===== src/rtl/arb_pkg.sv =====
// Shared arbitration definitions for the memory request queue.
// State encoding and tag-width helper, reused by the pop-side demux.
package arb_pkg;

    localparam logic [0:0] ST_IDLE   = 1'b0;
    localparam logic [0:0] ST_LOCKED = 1'b1;

    function automatic int clog2(input int n);
        return $clog2(n);
    endfunction

endpackage


===== src/rtl/rr_pick.sv =====
// Round-robin pick: rotate by ptr, priority-encode, un-rotate.
module rr_pick #(
    parameter int NREQ = 4,
    parameter int TAGW = 2
) (
    input  logic [NREQ-1:0] req,
    input  logic [TAGW-1:0] ptr,
    output logic            valid,
    output logic [TAGW-1:0] idx
);

    logic [2*NREQ-1:0] w_dbl;
    logic [NREQ-1:0]   w_rot;
    logic [TAGW-1:0]   w_off;

    assign w_dbl = {req, req};
    assign w_rot = w_dbl[ptr +: NREQ];

    always_comb begin
        w_off = '0;
        for (int j = NREQ - 1; j >= 0; j--) begin
            if (w_rot[j]) begin
                w_off = TAGW'(j);
            end
        end
    end

    assign valid = |req;
    assign idx   = ptr + w_off;

endmodule


===== src/rtl/mem_req_arbiter.sv =====
// Round-robin push-side arbiter for the shared memory request fifo,
// with burst locking capped at MAXBURST beats.
module mem_req_arbiter
    import arb_pkg::*;
#(
    parameter int NREQ     = 4,
    parameter int TAGW     = clog2(NREQ),
    parameter int WIDTH    = 16,
    parameter int MAXBURST = 8
) (
    input  logic                  clk,
    input  logic                  reset,
    input  logic [NREQ-1:0]       req,
    input  logic [NREQ*WIDTH-1:0] req_data,
    input  logic [NREQ-1:0]       req_last,
    output logic [NREQ-1:0]       gnt,
    output logic                  q_push,
    output logic [TAGW+WIDTH-1:0] q_data,
    input  logic                  q_full,
    input  logic                  flush,
    output logic                  locked,
    output logic                  burst_err
);

    logic [0:0]      r_st;
    logic [TAGW-1:0] r_ptr;
    logic [TAGW-1:0] r_owner;
    logic [7:0]      r_beats;
    logic            r_burst_err;

    logic             w_pick_valid;
    logic [TAGW-1:0]  w_pick_idx;
    logic             w_locked;
    logic [TAGW-1:0]  w_cand;
    logic             w_cand_valid;
    logic             w_can_accept;
    logic             w_accept;
    logic             w_force;
    logic             w_eff_last;
    logic [WIDTH-1:0] w_data;

    rr_pick #(
        .NREQ(NREQ),
        .TAGW(TAGW)
    ) u_pick (
        .req  (req),
        .ptr  (r_ptr),
        .valid(w_pick_valid),
        .idx  (w_pick_idx)
    );

    assign w_locked     = (r_st == ST_LOCKED);
    assign w_cand       = w_locked ? r_owner : w_pick_idx;
    assign w_cand_valid = w_locked ? req[r_owner] : w_pick_valid;
    assign w_can_accept = !q_full && !flush && !reset;
    assign w_accept     = w_can_accept && w_cand_valid;

    // beats counts accepted beats of the current burst; the
    // MAXBURST-th beat is always treated as the last one
    assign w_force    = (r_beats == 8'(MAXBURST - 1));
    assign w_eff_last = req_last[w_cand] || w_force;

    always_comb begin
        w_data = '0;
        for (int i = 0; i < NREQ; i++) begin
            if (w_cand == TAGW'(i)) begin
                w_data = req_data[i*WIDTH +: WIDTH];
            end
        end
    end

    always_comb begin
        gnt = '0;
        for (int i = 0; i < NREQ; i++) begin
            gnt[i] = w_accept && (w_cand == TAGW'(i));
        end
    end

    assign q_push    = w_accept;
    assign q_data    = {w_cand, w_data};
    assign locked    = w_locked;
    assign burst_err = r_burst_err;

    always_ff @(posedge clk or posedge reset) begin
        if (reset) begin
            r_st        <= ST_IDLE;
            r_ptr       <= '0;
            r_owner     <= '0;
            r_beats     <= '0;
            r_burst_err <= 1'b0;
        end else if (flush) begin
            r_st    <= ST_IDLE;
            r_beats <= '0;
        end else if (w_accept) begin
            if (w_eff_last) begin
                r_st    <= ST_IDLE;
                r_ptr   <= w_cand + TAGW'(1);
                r_beats <= '0;
                if (w_force && !req_last[w_cand]) begin
                    r_burst_err <= 1'b1;
                end
            end else if (!w_locked) begin
                r_st    <= ST_LOCKED;
                r_owner <= w_cand;
                r_beats <= 8'd1;
            end else begin
                r_beats <= r_beats + 8'd1;
            end
        end
    end

endmodule


===== config.mk =====
export PLATFORM = ihp-sg13g2
export DESIGN_NAME = mem_req_arbiter
export DESIGN_NICKNAME = d
export VERILOG_FILES = /design/src/rtl/arb_pkg.sv /design/src/rtl/rr_pick.sv /design/src/rtl/mem_req_arbiter.sv
export SDC_FILE = /design/constraint.sdc
export NUM_CORES = 1
export LEC_CHECK = 0
export BUFFER_PORTS_ARGS = -buffer_cell sg13g2_buf_4
export CELL_PAD_IN_SITES_DETAIL_PLACEMENT = 0
export CELL_PAD_IN_SITES_GLOBAL_PLACEMENT = 2
export CORE_MARGIN = 20
export CORE_UTILIZATION = 28
export DETAILED_ROUTE_END_ITERATION = 6
export HOLD_SLACK_MARGIN = 0.1
export PLACE_DENSITY_LB_ADDON = 0.2
export REMOVE_ABC_BUFFERS = 1
export SYNTH_ARGS = -nofsm -noshare
export SYNTH_HDL_FRONTEND = slang
export SYNTH_SLANG_ARGS = --single-unit

===== constraint.sdc =====
create_clock -name clk -period 1.9 [get_ports clk]
set_clock_uncertainty 0.2 [all_clocks]
set_input_delay 0.38 -clock clk [delete_from_list [all_inputs] [get_ports clk]]
set_output_delay 0.38 -clock clk [all_outputs]
set_load 0.05 [all_outputs]

* Word-level counts from Yosys, hierarchy flattened
Cells that the tools add are included.
Widths: inputs -> output; s select.
** Cells by class
- Add/sub/neg operators :: 3
- Magnitude comparators :: 2
- Equal/unequal tests :: 4
- Shift operators :: 1
- Mux-type cells :: 21
- Bitwise gates (word level) :: 3
- Reductions and logical operators :: 19
** Operators with widths (number)
- $mux 16 :: 4
- $mux 8 :: 4
- $mux 2 :: 5
- $add 8x1->8 const B :: 1
- $eq 8x3->1 const B :: 1
- $logic_and 1x1->1 :: 8
- $reduce_and 4->1 :: 2
- $shiftx 8x3->4 :: 1
- $lt 2x3->1 const B :: 2
- $mux 1 :: 6
- $bmux 1 s2 :: 2
- $eq 2x2->1 const B :: 2
- $logic_not 1->1 :: 4
- $reduce_or 4->1 :: 1
- $not 1->1 :: 3
- $reduce_and 3->1 :: 1
- $add 2x1->2 const B :: 1
- $add 2x2->2 :: 1
- $eq 2x1->1 const B :: 1
- $logic_not 2->1 :: 1
- $reduce_bool 2->1 :: 1
- $logic_or 1x1->1 :: 1
** Storage, ports and cells
- Flip-flop bits (word level) :: 14
- Input port bits :: 76
- Output and inout port bits :: 25
- Word-level logic and storage cells :: 58

* Longest topological paths before layout
Gate-level depths: netlist of the first run.
- Word-level depth :: 13
- Mapped depth :: 11
- Depth with buffers taken out :: 7

* Modules after synthesis
From an unflattened synthesis of the first run, not the netlist that was laid out.
** Unflattened totals
- Cells, all modules :: 141
- Area total of the unflattened synthesis :: 2536.4 um^2
** Modules (own cells, without submodules)
- mem_req_arbiter :: instances 1, cells an instance 124, area each 2367.7 um^2, sequential area each 685.8 um^2
- rr_pick :: instances 1, cells an instance 17, area each 168.7 um^2, sequential area each 0.0 um^2

* Worst setup path before layout of the first run
Ideal clock, no wire load.
- Kind :: reg-to-output
- Start :: register r_st, in the netlist locked
- End :: output port q_data[0]
- Arrival :: 1509 ps
- Required time :: 1320 ps
- Setup slack :: -189 ps
- Stages on the path, launching flop included :: 9
- Buffers on the path :: 3
- Cell sequence :: dfrbpq_1 -> buf_8 -> a21o_1 -> a221oi_1 -> or3_1 -> buf_8 -> inv_4 -> buf_2 -> mux4_1
** Between the ends
- Cells in the longest elaborated chain, start to end :: 6
- Elaborated cells between the ends (all ways) :: 9
- Classes of those cells :: eq/ne (3); mux (5); reduce/logical (1)
** RTL lines
- start, declared :: line mem_req_arbiter.sv:25 : logic [0:0] r_st;
- start signal, assigned :: line mem_req_arbiter.sv:86 : r_st <= ST_IDLE;
- start signal, assigned :: line mem_req_arbiter.sv:92 : r_st <= ST_IDLE;
- start signal, assigned :: line mem_req_arbiter.sv:96 : r_st <= ST_IDLE;
- $mux 2 (*) :: line mem_req_arbiter.sv:53 : assign w_cand = w_locked ? r_owner : w_pick_idx;
- via q_data[17] :: line mem_req_arbiter.sv:18 : output logic [TAGW+WIDTH-1:0] q_data,
- $logic_not 2->1 :: line mem_req_arbiter.sv:66 : if (w_cand == TAGW'(i)) begin
- $mux 16 (3 in a row) :: line mem_req_arbiter.sv:66
- $mux 16 (*) :: line mem_req_arbiter.sv:66
- end, declared :: line mem_req_arbiter.sv:18
The timed path passes the listed nets; every way through them passes the cells marked *.

* Final worst setup path of the first run
- Start :: input port req[0]
- End :: output port q_data[9]
** Between the ends
- Cells in the longest elaborated chain, start to end :: 12
- Elaborated cells between the ends (all ways) :: 15
- Classes of those cells :: add/sub (1); eq/ne (3); shift (1); mux (9); reduce/logical (1)
** RTL lines
- start, declared :: line mem_req_arbiter.sv:13 : input logic [NREQ-1:0] req,
- $shiftx 8x3->4 (*) :: line rr_pick.sv:17 : assign w_rot = w_dbl[ptr +: NREQ];
- $mux 2 (3 in a row) :: line rr_pick.sv:22 : if (w_rot[j]) begin
- $mux 2 (*) :: line rr_pick.sv:22
- $add 2x2->2 (*) :: line rr_pick.sv:29 : assign idx = ptr + w_off;
- $mux 2 (*) :: line mem_req_arbiter.sv:53
- $logic_not 2->1 :: line mem_req_arbiter.sv:66
- $mux 16 (3 in a row) :: line mem_req_arbiter.sv:66
- $mux 16 (*) :: line mem_req_arbiter.sv:66
Every way passes the cells marked *; elsewhere a longest branch is shown, timed or not.

==> results of run 1 <==
[final cells by class]
cell class	instances	area [um^2]	share of cell area [%]
Timing Repair Buffer	168	2379	44.25
Multi-Input combinational cell	155	2146	39.93
Sequential cell	14	691.3	12.86
Inverter	19	116.1	2.160
Clock buffer	3	43.55	0.8100
[registers in the layout, summed over array words and instances (netlist names)]
| signal | cells |
|---|---|
| r_beats | 8 |
| r_ptr | 2 |
| burst_err | 1 |
| locked | 1 |
| r_owner | 2 |
[kinds of logic (layout without fill, tap and decap cells)]
logic type / Yosys count / in the layout / synth area share (%)
buf+inv: 38 / 190 / 10.93
mux: 20 / 20 / 23.13
simple gates: 92 / 92 / 28.83
flops: 14 / 14 / 21.97
compound gates: 43 / 43 / 15.15
[stage by stage]
step | cell area (um^2) | TNS (ns) | utilization [%]
floorplan | 2892 | -21.87 | -
global placement | 4926 | -2.145 | 45.92
detailed placement | 4926 | -2.266 | 45.92
CTS | 5131 | -0.2568 | 47.83
global route | 5376 | -1.107 | 50.11
finish | 5376 | -0.4011 | 50.11
[routing by layer]
layer	global-route usage [%]	vias to the layer above	wire length (um)
Metal3	13.17	37	6042
Metal2	14.54	1012	4914
Metal4	0	0	128
Metal1	-	1143	-
Metal5	0	-	0
[worst min path at each step]
stage	startpoint	endpoint	slack [ns]	cells past startpoint
final	r_beats[7]	r_beats[7]	0.13	2
after global routing	r_beats[2]	r_beats[2]	0.16	2
after CTS	r_beats[7]	r_beats[7]	0.13	2
after detailed placement	burst_err	burst_err	0.08	2
after global placement	burst_err	burst_err	0.08	2
after floorplan	r_beats[7]	r_beats[7]	0.09	2
[power groups by stage]
stage	combinational [uW]	clock [uW]	sequential, uW
detailed placement	1780	0	510
CTS	1860	122	509
global placement	1780	0	512
floorplan	1030	0	509
global route	2060	130	518
finish	1970	121	512
[timing repair]
action | CTS | global route
setup buffers | 6 | 6
gates resized for setup | 18 | 23
endpoints found under the setup margin | 20 | 23
pin swaps | 4 | 10
hold endpoints to repair | 1 | 0
hold buffers | 1 | 0
[worst max-delay path, cell delays in order]
cell and delay (ns):
buf_16 0.05, buf_8 0.06, nor2_2 0.03, a221oi_1 0.17, or3_1 0.15, buf_8 0.09, buf_16 0.08, mux4_1 0.24
buf_8 0.10
[Yosys cell counts, types with 8 or more instances]
library cell	count
a221oi_1	8
a22oi_1	15
buf_1	9
dfrbpq_1	14
inv_1	17
mux4_1	18
nand2_1	14
nand2b_1	8
nor2_1	11
nor4_1	27
o21ai_1	10
==> reports/results.ini, run 1 <==
[clock_network]
tritoncts=done
path_clk_slew_ns=0.05
cts.sinks=14
clk_latency_ns=0.18
cts-buffers-inserted=3
clockBufferDepth=2
htree_levels=1
cts_root_buffer=buf_4

[yosys]
yosys_warnings=1
ys_ff_latch=14
yosysTopAreaCell=dfrbpq_1
synthFlopType=dfrbpq_1
ys_seq_area_share_pct=21.97
ys_types=32
synth_top_area_share_pct=21.97
synth_area_leaders=dfrbpq_1, mux4_1, nor4_1, a22oi_1, a221oi_1
synthCells=207
netlist_area_um2=3123
syn_area_per_cell_um2=15.08

[drt]
drc=0
wl_per_cell_um=30.88
drtAntennaViolNets=0
num_vias=2192
wirelength_um=11090
drt_pre_antenna_iters=4
drt-initial-drc-count=144
viasPerCell=6.106

[grt]
antenna_found_initial=0
track_usage_pct=6.908
grt_overflow=0
grt_pass1_wl_um=16600
grt_max_degree=9
first_global_vias=2336

[timing]
worst_slew_pin_slew_ns=0.2674
rsz0062_at_grt=true
setup_ws_ns=-0.04498
hold_viol=0
drv_fanout=0
slew_headroom_pct=89.33
slew_viol_final=0
holdWs_ns=0.1264
period_share_pct=102.4
setup_violations=15
period_minus_slack_ns=1.945
fmax_mhz=514.1

[die]
fp.coreArea_um2=10730
fp.dieH_um=145.6
die_w_um=145.6
tapCellCount=0
row_count=27
io_pins=101
die_area_um2=21200
start_util_pct=29.11

[layout]
drive_gt1_share_pct=38.72
n_antenna_cell=0
area_growth_pct=72.17
fin_nets=437
fillerInstances=632
fin_cells=359
final_common_cell=buf_4
layout_common_cells=buf_4, buf_1, nor4_1

[power]
powerDensity_nw_per_um2=484.6
switching_power_uw=1037
seq_power_share_pct=19.7
pwr-share-comb_pct=75.7
power.total_uw=2605
clkPwrFrac_pct=4.6
switching_share_pct=39.81
internal-power_uw=1568
leakage_uw=0.3834
ir_drop_v=0.005460

[placed_design]
pre_cts_ws_ns=-0.1148
gp_congestion=0.6801
place_inst=345
hpwlAfterDp_um=9347
port_buffers=100

[worst_setup_path]
crit_start=req[0]
r2r_start=r_owner[1]
cp.required_ns=1.32
r2r_end=r_beats[2]
reg2reg_depth=9
critical_path.endpoint=q_data[9]
cp-start-kind=input port
r2r_slack_ns=0.21
crit_arrival_ns=1.36
critPathCaptureType=output pin
path_class=in2out
crit_fanout=6

[outcome]
violations=setup timing
status=finished, violations left

[min_path]
hold_class=reg2reg

[flow_run]
cap_violations=0

(Power assumes the default switching activity.)
==> run 2, diff against run 1 <==
--- a/config.mk
+++ b/config.mk
@@ -9,7 +9,8 @@
 export CELL_PAD_IN_SITES_DETAIL_PLACEMENT = 0
 export CELL_PAD_IN_SITES_GLOBAL_PLACEMENT = 2
 export CORE_MARGIN = 20
-export CORE_UTILIZATION = 28
+export CORE_UTILIZATION = 29
+export CTS_BUF_LIST = sg13g2_buf_2 sg13g2_buf_4 sg13g2_buf_8
 export DETAILED_ROUTE_END_ITERATION = 6
 export HOLD_SLACK_MARGIN = 0.1
 export PLACE_DENSITY_LB_ADDON = 0.2
==> run 2 against run 1 <==
  * The run still ends with setup timing unresolved
  * Register-to-register slack worse by 0.02 ns
  * Combinational power decreased by 6%
  * Sequential share of layout area up 0.43 points
  * Via count fell by 2.7%
  * Power decreased by 4.7%
  * Wire length shrank 3.0%
  * First-iteration DRC count is 42% lower
  * Maximum frequency grew 0.33%
  * Worst hold slack better by 0.0083 ns
  * Die area fell by 2.5%
  * Design area decreased by 2.7%
  * Critical path depth shrank 1
  * Critical endpoint is now q_data[1]
  * Highest routed layer unchanged
==> reports/results.ini, run 2 (synthesis gave the netlist of run 1 again) <==
[timing]
drv_fanout=0  ; unchanged
period_minus_slack_ns=1.939  ; -0.006336 ns
fmax_mhz=515.8  ; +0.33%
slew_headroom_pct=89.63  ; +0.30 points
holdWs_ns=0.1348  ; +0.008342 ns
setup_violations=15  ; unchanged
rsz0062_at_grt=true
hold_viol=0  ; unchanged
slew_viol_final=0  ; unchanged
worst_slew_pin_slew_ns=0.2600  ; -0.007460 ns
period_share_pct=102.0  ; -0.33 points
setup_ws_ns=-0.03864  ; +0.006336 ns
tns_ns=-0.1866  ; +0.2146 ns

[min_path]
min_delay_path_depth=2  ; unchanged
hold_class=reg2reg
min_from=r_beats[7]
min_to=r_beats[7]

[flow_run]
cap_violations=0  ; unchanged

[clock_network]
path_clk_slew_ns=0.05  ; about the same
tritoncts=done
cts.sinks=14  ; unchanged
htree_levels=1  ; unchanged
cts-buffers-inserted=3  ; unchanged
cts_root_buffer=buf_4
clk_latency_ns=0.18  ; about the same
clockBufferDepth=2  ; unchanged

[drt]
num_vias=2133  ; -2.7%
metal2Wirelength_um=4439  ; -9.7%
wl_per_cell_um=29.94  ; -3.0%
dr_wl_metal3_um=6121  ; +1.3%
drc=0  ; unchanged
viasPerCell=5.942  ; -2.7%
wirelength_um=10750  ; -3.0%
drtAntennaViolNets=0  ; unchanged
drt-initial-drc-count=83  ; -42%
drt_pre_antenna_iters=4  ; unchanged
dr.max_layer_used=Metal4
routed-wl-metal4_um=187  ; +46%

[grt]
antenna_found_initial=0  ; unchanged
grt_overflow=0  ; unchanged
track_usage_pct=7.117  ; +0.21 points
first_global_vias=2381  ; +1.9%
grt_max_degree=9  ; unchanged
grt_pass1_wl_um=15950  ; -3.9%

[die]
start_util_pct=30.79  ; +1.7 points
tapCellCount=0  ; unchanged
io_pins=101  ; unchanged
fp.coreArea_um2=10140  ; -5.5%
die_area_um2=20670  ; -2.5%
die_w_um=143.8  ; -1.3%
row_count=26  ; -3.7%
fp.dieH_um=143.8  ; -1.3%

[layout]
largest_reg_flops=8  ; unchanged
fin_nets=437  ; unchanged
fillerInstances=618  ; -2.2%
multi_input_area_um2=2145  ; about the same
top_regs=r_beats (8), r_owner (2), r_ptr (2)
fin_util_pct=51.56  ; +1.4 points
n_antenna_cell=0  ; unchanged
area_growth_pct=67.46
final_common_cell=buf_4
final-seq-area_um2=694.9  ; +0.52%
finalInstanceArea_um2=5229  ; -2.7%
fin_cells=359  ; unchanged
drive_gt1_share_pct=38.44  ; -0.28 points
max_flop_register=r_beats
layout_common_cells=buf_4, buf_1, nor4_1

[worst_setup_path]
critPathCaptureType=output pin
path_class=in2out
crit_fanout=6  ; unchanged
cp-start-kind=input port
crit_arrival_ns=1.36  ; about the same
r2r_slack_ns=0.19  ; -0.02 ns
cp.required_ns=1.32  ; about the same
reg2reg_depth=9  ; unchanged
r2r_start=r_owner[0]
r2r_end=r_beats[7]

[placed_design]
port_buffers=100  ; unchanged
placed_area_um2=4950  ; +0.48%
gp_congestion=0.6454  ; -5.1%
hpwlAfterDp_um=9127  ; -2.4%
place_inst=347  ; +0.58%

[power]
seq_power_share_pct=20.4  ; +0.7 points
leakage_uw=0.3469  ; -9.5%
clkPwrFrac_pct=5.0  ; +0.4 points
ir_drop_v=0.006717  ; +23%
powerDensity_nw_per_um2=474.6  ; -2.1%
internal-power_uw=1482  ; -5.5%
switching_power_uw=999.3  ; -3.7%
switching_share_pct=40.27  ; +0.45 points
pwr-share-comb_pct=74.5  ; -1.2 points

[outcome]
violations=setup timing
status=finished, violations left

run 2: changes by cell type in the layout (fill, tap and decap cells not counted):
cell and delta:
a21oi_1 -1, a21oi_2 +1, and2_1 +2, and2_2 -2
buf_1 +1, buf_2 +6, buf_4 +5, buf_8 -12
dfrbpq_1 -2, dfrbpq_2 +2, nor2_1 +1, nor2_2 -1
run 2: layout make-up:
type                            count  area share (%)
Multi-Input combinational cell    155           41.01
Timing Repair Buffer              168           42.64
Sequential cell                    14           13.29
Inverter                           19           2.221
Clock buffer                        3          0.8328
run 2: what timing repair did:
item / in CTS / in global routing
setup buffers: 5 / 3
setup endpoints to repair: 20 / 23
resized for setup: 17 / 6
endpoints found under the hold margin: 1 / 0
pin swaps: 4 / 5
hold buffers: 1 / 0
run 2: through the flow:
step | total power, uW | setup slack, ns
after floorplan | 1536 | -0.8003
after global placement | 2285 | -0.1180
after detailed placement | 2291 | -0.1174
after CTS | 2482 | -0.02900
after global routing | 2590 | -0.08653
final | 2482 | -0.03864
run 2: worst max path at each step:
stage	start	to	slack (ns)
floorplan	locked	q_data[0]	-0.80
global placement	req[0]	q_data[10]	-0.12
detailed placement	req[0]	q_data[11]	-0.12
finish	req[3]	q_data[1]	-0.04
CTS	req[1]	q_data[1]	-0.03
global route	locked	q_data[1]	-0.09
run 2: layer usage:
metal,vias up,track usage [%]
Metal5,-,0
Metal4,0,0
Metal3,49,14.42
Metal2,940,13.85
Metal1,1144,-
run 2: critical path: stages:
cell,delay [ns]
buf_8,0.06
a21o_1,0.12
a221oi_1,0.12
or3_1,0.15
buf_8,0.10
buf_16,0.08
mux4_1,0.25
buf_8,0.11
run 2: power by group through the flow:
stage | clock network, uW | registers, uW | logic [uW]
after floorplan | 0 | 509 | 1030
after global placement | 0 | 507 | 1780
after detailed placement | 0 | 507 | 1780
after CTS | 132 | 503 | 1850
after global routing | 142 | 512 | 1940
final | 125 | 507 | 1850
